[src/rtl/bmf_pkg.sv]
// Shared types and the Boolean/GF(2) semiring column product for the BMF H decoder.
package bmf_pkg;

  typedef enum logic [1:0] {StRun, StDrain, StCfg} state_e;

  // Upper bound on K supported by semiring_col (operands are zero-extended to this width).
  localparam int unsigned MaxK = 32;

  // One output bit: OR (or XOR when gf2) over i of k[i] AND hcol[i].
  function automatic logic semiring_col(input logic [MaxK-1:0] k,
                                        input logic [MaxK-1:0] hcol,
                                        input logic            gf2);
    logic [MaxK-1:0] terms;
    terms = k & hcol;
    return gf2 ? ^terms : |terms;
  endfunction

endpackage

[src/rtl/bmf_pipe_stage.sv]
// Valid/ready register slice; accepts whenever empty or being drained this cycle.
module bmf_pipe_stage #(
  parameter int unsigned Width = 8
) (
  input  logic             clk,
  input  logic             rst,
  input  logic             in_valid,
  output logic             in_ready,
  input  logic [Width-1:0] in_data,
  output logic             out_valid,
  input  logic             out_ready,
  output logic [Width-1:0] out_data
);

  logic             valid_q;
  logic [Width-1:0] data_q;

  assign in_ready  = !valid_q || out_ready;
  assign out_valid = valid_q;
  assign out_data  = data_q;

  always_ff @(posedge clk or posedge rst) begin
    if (rst) begin
      valid_q <= 1'b0;
      data_q  <= '0;
    end else if (in_ready) begin
      valid_q <= in_valid;
      if (in_valid) data_q <= in_data;
    end
  end

endmodule

[src/rtl/bmf_h_decoder.sv]
// Boolean matrix-factorisation decoder: out_y = in_k (x) H over a 2-stage valid/ready pipeline.
// Optional macro BMF_GF2_MODE_EN adds a per-vector mode_gf2 input selecting XOR accumulation.
module bmf_h_decoder import bmf_pkg::*; #(
  parameter int unsigned K = 4,
  parameter int unsigned M = 5,
  localparam int unsigned RowW = (K > 1) ? $clog2(K) : 1
) (
  input  logic            clk,
  input  logic            rst,
`ifdef BMF_GF2_MODE_EN
  input  logic            mode_gf2,
`endif
  input  logic            in_valid,
  output logic            in_ready,
  input  logic [K-1:0]    in_k,
  output logic            out_valid,
  input  logic            out_ready,
  output logic [M-1:0]    out_y,
  input  logic            cfg_req,
  output logic            cfg_ack,
  input  logic            cfg_we,
  input  logic [RowW-1:0] cfg_row,
  input  logic [M-1:0]    cfg_data
);

`ifdef BMF_GF2_MODE_EN
  localparam int unsigned S1W = K + 1;
`else
  localparam int unsigned S1W = K;
`endif

  state_e              state_q, state_d;
  logic [K-1:0][M-1:0] h_q;
  logic                s1_in_valid, s1_in_ready, s1_valid, s2_in_ready;
  logic [S1W-1:0]      s1_in_data, s1_data;
  logic [K-1:0]        s1_k;
  logic                gf2;
  logic [M-1:0]        prod;
  logic [MaxK-1:0]     col;

`ifdef BMF_GF2_MODE_EN
  assign s1_in_data = {mode_gf2, in_k};
  assign s1_k       = s1_data[K-1:0];
  assign gf2        = s1_data[K];
`else
  assign s1_in_data = in_k;
  assign s1_k       = s1_data;
  assign gf2        = 1'b0;
`endif

  assign in_ready    = (state_q == StRun) && s1_in_ready;
  assign s1_in_valid = in_valid && (state_q == StRun);
  assign cfg_ack     = (state_q == StCfg);

  always_ff @(posedge clk or posedge rst) begin
    if (rst) state_q <= StRun;
    else     state_q <= state_d;
  end

  always_comb begin
    state_d = state_q;
    unique case (state_q)
      StRun:   if (cfg_req) state_d = StDrain;
      StDrain: begin
        if (!cfg_req)                    state_d = StRun;
        else if (!s1_valid && !out_valid) state_d = StCfg;
      end
      StCfg:   if (!cfg_req) state_d = StRun;
      default: state_d = StRun;
    endcase
  end

  // H only changes in CFG, which is entered with both stages empty and no new input accepted.
  always_ff @(posedge clk or posedge rst) begin
    if (rst) begin
      h_q <= '0;
    end else if ((state_q == StCfg) && cfg_we && (32'(cfg_row) < K)) begin
      h_q[cfg_row] <= cfg_data;
    end
  end

  always_comb begin
    prod = '0;
    col  = '0;
    for (int unsigned j = 0; j < M; j++) begin
      col = '0;
      for (int unsigned i = 0; i < K; i++) col[i] = h_q[i][j];
      prod[j] = semiring_col(MaxK'(s1_k), col, gf2);
    end
  end

  bmf_pipe_stage #(
    .Width(S1W)
  ) u_s1 (
    .clk      (clk),
    .rst      (rst),
    .in_valid (s1_in_valid),
    .in_ready (s1_in_ready),
    .in_data  (s1_in_data),
    .out_valid(s1_valid),
    .out_ready(s2_in_ready),
    .out_data (s1_data)
  );

  bmf_pipe_stage #(
    .Width(M)
  ) u_s2 (
    .clk      (clk),
    .rst      (rst),
    .in_valid (s1_valid),
    .in_ready (s2_in_ready),
    .in_data  (prod),
    .out_valid(out_valid),
    .out_ready(out_ready),
    .out_data (out_y)
  );

endmodule

[config.mk]
export PLATFORM = ihp-sg13g2
export DESIGN_NAME = bmf_h_decoder
export DESIGN_NICKNAME = d
export VERILOG_FILES = /design/src/rtl/bmf_pkg.sv /design/src/rtl/bmf_pipe_stage.sv /design/src/rtl/bmf_h_decoder.sv
export SDC_FILE = /design/constraint.sdc
export NUM_CORES = 1
export LEC_CHECK = 0
export BUFFER_PORTS_ARGS = -buffer_cell sg13g2_buf_2
export CAP_MARGIN = 0
export CORE_MARGIN = 20
export CORE_UTILIZATION = 40
export DETAILED_ROUTE_END_ITERATION = 12
export PLACE_DENSITY = 0.68
export SKIP_LAST_GASP = 1
export SLEW_MARGIN = 20
export SYNTH_ARGS = -nofsm -noshare
export SYNTH_HDL_FRONTEND = slang
export SYNTH_SLANG_ARGS = --single-unit
[constraint.sdc]
create_clock -name clk -period 1.2 [get_ports clk]
set_clock_uncertainty 0.05 [all_clocks]
set_input_delay 0.24 -clock clk [delete_from_list [all_inputs] [get_ports clk]]
set_output_delay 0.24 -clock clk [all_outputs]
set_load 0.03 [all_outputs]
==> results.yml <==
cells_and_area:
  diodes: 0
  fin_nets: 160
  nFillCells: 347
  fin_cells: 148
  layout_common_cells: "dfrbpq_1, mux2_1, buf_2"
  final_common_cell: "dfrbpq_1"
  area_growth_pct: 16.63
  drive_gt1_share_pct: 27.03
worst_setup_path:
  r2r_end: "h_q[0]$_DFFE_PP0P_"
  slowest_stage: "dfrbpq_1"
  crit_type: "flip-flop to primary output"
  rr_worst_depth: 3
  rrSetupSlack_ns: 0.18
  endpoint_kind: "primary output"
  required_ns: 0.91
  crit_family: "simple AND/OR/NAND/NOR gates"
  path_cells: "nand3b_1 > and2_1 > buf_2"
  start_kind: "flip-flop"
  worstPathBufferInverterCount: 1
  critical_path.max_stage_delay_ns: 0.22
  r2r-start: "state_q[0]$_DFFE_PP0P_"
  crit_fanout: 5
  crit_arrival_ns: 0.78
cts:
  cts_setup_buffers: 0
  cts_resized: 0
  cts.sinks: 33
  path_clk_slew_ns: 0.04
  cts_root_buffer: "buf_4"
  ctsHoldBuffers: 0
  clk_latency_ns: 0.22
  tritoncts: "built"
  numCtsBuffers: 9
  clockBufferDepth: 2
  htreeDepth: 3
sta:
  relSlewSlack_pct: 87.48
  hold_viol_final: 0
  drv_fanout: 0
  setup_violations: 0
  max_freq_mhz: 931.6
  fin_crit_sh_pct: 89.45
  final.min_clock_period_ns: 1.073
  rsz0062_at_grt: "false"
  timing.hold.ws_ns: 0.1332
  fin_tns_setup_ns: 0
  tightest_slew_ns: 0.3138
  slew_viol_final: 0
floorplan:
  start_util_pct: 42.45
  die_w_um: 119.7
  coreArea_um2: 5988
  nWellTaps: 0
  io_pins: 25
  core.rowCount: 20
  die_area_um2: 14330
  die-height_um: 119.7
synth:
  synth_comb_area_leader: "multiplexers"
  synthCells: 103
  seq_area_frac_synth_pct: 63.61
  synth_compound_area_share_pct: 4.625
  syn_nets: 120
  netlist_area_um2: 2542
  synth-simple-area-share_pct: 9.852
  synth-main-ff-cell: "dfrbpq_1"
  yosysWarnings: 1
  ys_ff_latch: 33
  synth-xor-area-share_pct: 0
  muxShareOfSynthArea_pct: 20.70
  syn-mean-instance-area_um2: 24.68
  synth_cell_types: 17
routing:
  routed_wirelength_mm: 4.417
  vias: 886
  drt-pass1-iter-count: 4
  wl_per_cell_um: 29.84
  drt-initial-drc-count: 54
  viasPerCell: 5.986
  antenna_left: 0
  drc: 0
global_routing:
  grt_use_metal2_pct: 11.54
  grt_pass1_wl_mm: 7.063
  gr-usage-metal3_pct: 7.895
  grt-busiest-layer: "Metal2"
  use_metal4_pct: 0
  grt_max_degree: 9
  grt_overflow: 0
  globalRouteTotalUtil_pct: 4.747
  grt_pass1_vias: 1024
  antenna_found_initial: 0
placed_design:
  dpl.hpwl_mm: 3.309
  dp.cells: 132
  portBuffers: 24
  place_congestion: 0.5166
hold_path:
  hold_end: "state_q[1]$_DFFE_PP0P_"
  holdPathStages: 3
  hold_path_class: "primary input to flip-flop"
  worstHoldStart: "cfg_req"
status:
  status: "finished clean"
pwr:
  power_density_nw_per_um2: 1130
  power.total_mw: 3.351
  ir_drop_mv: 23.12
  p_leak_nw: 202.0
job:
  maxCapViolations: 0
[worst register-to-register path, stage by stage, from the launching register on]
cell	delay (ns)
dfrbpq_1	0.21
nand2b_2	0.14
nor3_2	0.28
mux2_1	0.23
[synthesized netlist by cell type, types with 2 or more instances]
| library cell | number | area share, % |
|---|---|---|
| nor3_1 | 2 | 0.71 |
| nand2b_1 | 2 | 0.71 |
| mux2_1 | 29 | 21 |
| nand3b_1 | 2 | 1.0 |
| a22oi_1 | 10 | 4.3 |
| inv_1 | 4 | 0.86 |
| nand2b_2 | 2 | 1.1 |
| nor3_2 | 2 | 1.3 |
| dfrbpq_1 | 33 | 64 |
| nand2_1 | 9 | 2.6 |
| nor2_2 | 2 | 0.86 |
[report_power, final]
| group | switching, mW | internal (mW) |
|---|---|---|
| combinational | 0.260 | 0.327 |
| sequential | 0.193 | 2.01 |
| clock | 0.266 | 0.292 |
| total | 0.719 | 2.63 |
[logic make-up (layout without fill, tap and decap cells)]
kind of cell	Yosys count	after routing
and+or+nand+nor	25	25
muxes	29	29
buffers and inverters	5	50
DFF	33	33
AOI/OAI and AO/OA	11	11
[metrics by stage]
stage / instance area, um2 / setup slack (ns) / utilization, %
2_1_floorplan: 2542 / 0.1303 / -
3_3_place_gp: 2796 / 0.1175 / 46.70
3_5_place_dp: 2796 / 0.09765 / 46.70
4_1_cts: 2965 / 0.1094 / 49.52
5_1_grt: 2965 / 0.04523 / 49.52
6_report: 2965 / 0.1266 / 49.52
[flip-flops by register name, summed over array words and instances, names as in the netlist]
register and cells:
col 4, u_s2.out_valid 1, u_s1.out_valid 1, u_s2.out_data 5, u_s1.out_data 4, state_q 2
h_q 16
[cell type report]
class                           count  area [um2]  area share [%]
Sequential cell                    33        1617           54.53
Multi-Input combinational cell     65       894.5           30.17
Timing Repair Buffer               30       263.1           8.874
Clock buffer                        9       130.6           4.406
Clock inverter                      7       38.10           1.285
Inverter                            4       21.77          0.7344
[worst max path at each step]
stage,to,start,cells past startpoint,slack (ns)
2_1_floorplan,col[0]$_DFFE_PP0P_,rst,1,0.13
3_3_place_gp,h_q[0]$_DFFE_PP0P_,cfg_row[0],4,0.12
3_5_place_dp,h_q[1]$_DFFE_PP0P_,cfg_row[0],4,0.1
4_1_cts,in_ready,u_s1.out_valid$_DFFE_PP0P_,3,0.11
5_1_grt,in_ready,u_s1.out_valid$_DFFE_PP0P_,3,0.05
6_report,in_ready,u_s2.out_valid$_DFFE_PP0P_,3,0.13
[per-layer routing]
metal | up-vias | share of wire [%] | wire, um
Metal5 | - | 0 | 0
Metal4 | 0 | 1.4 | 63
Metal3 | 8 | 47 | 2087
Metal2 | 393 | 51 | 2267
Metal1 | 485 | - | -
Note: power is estimated with default switching activity, not from simulation.
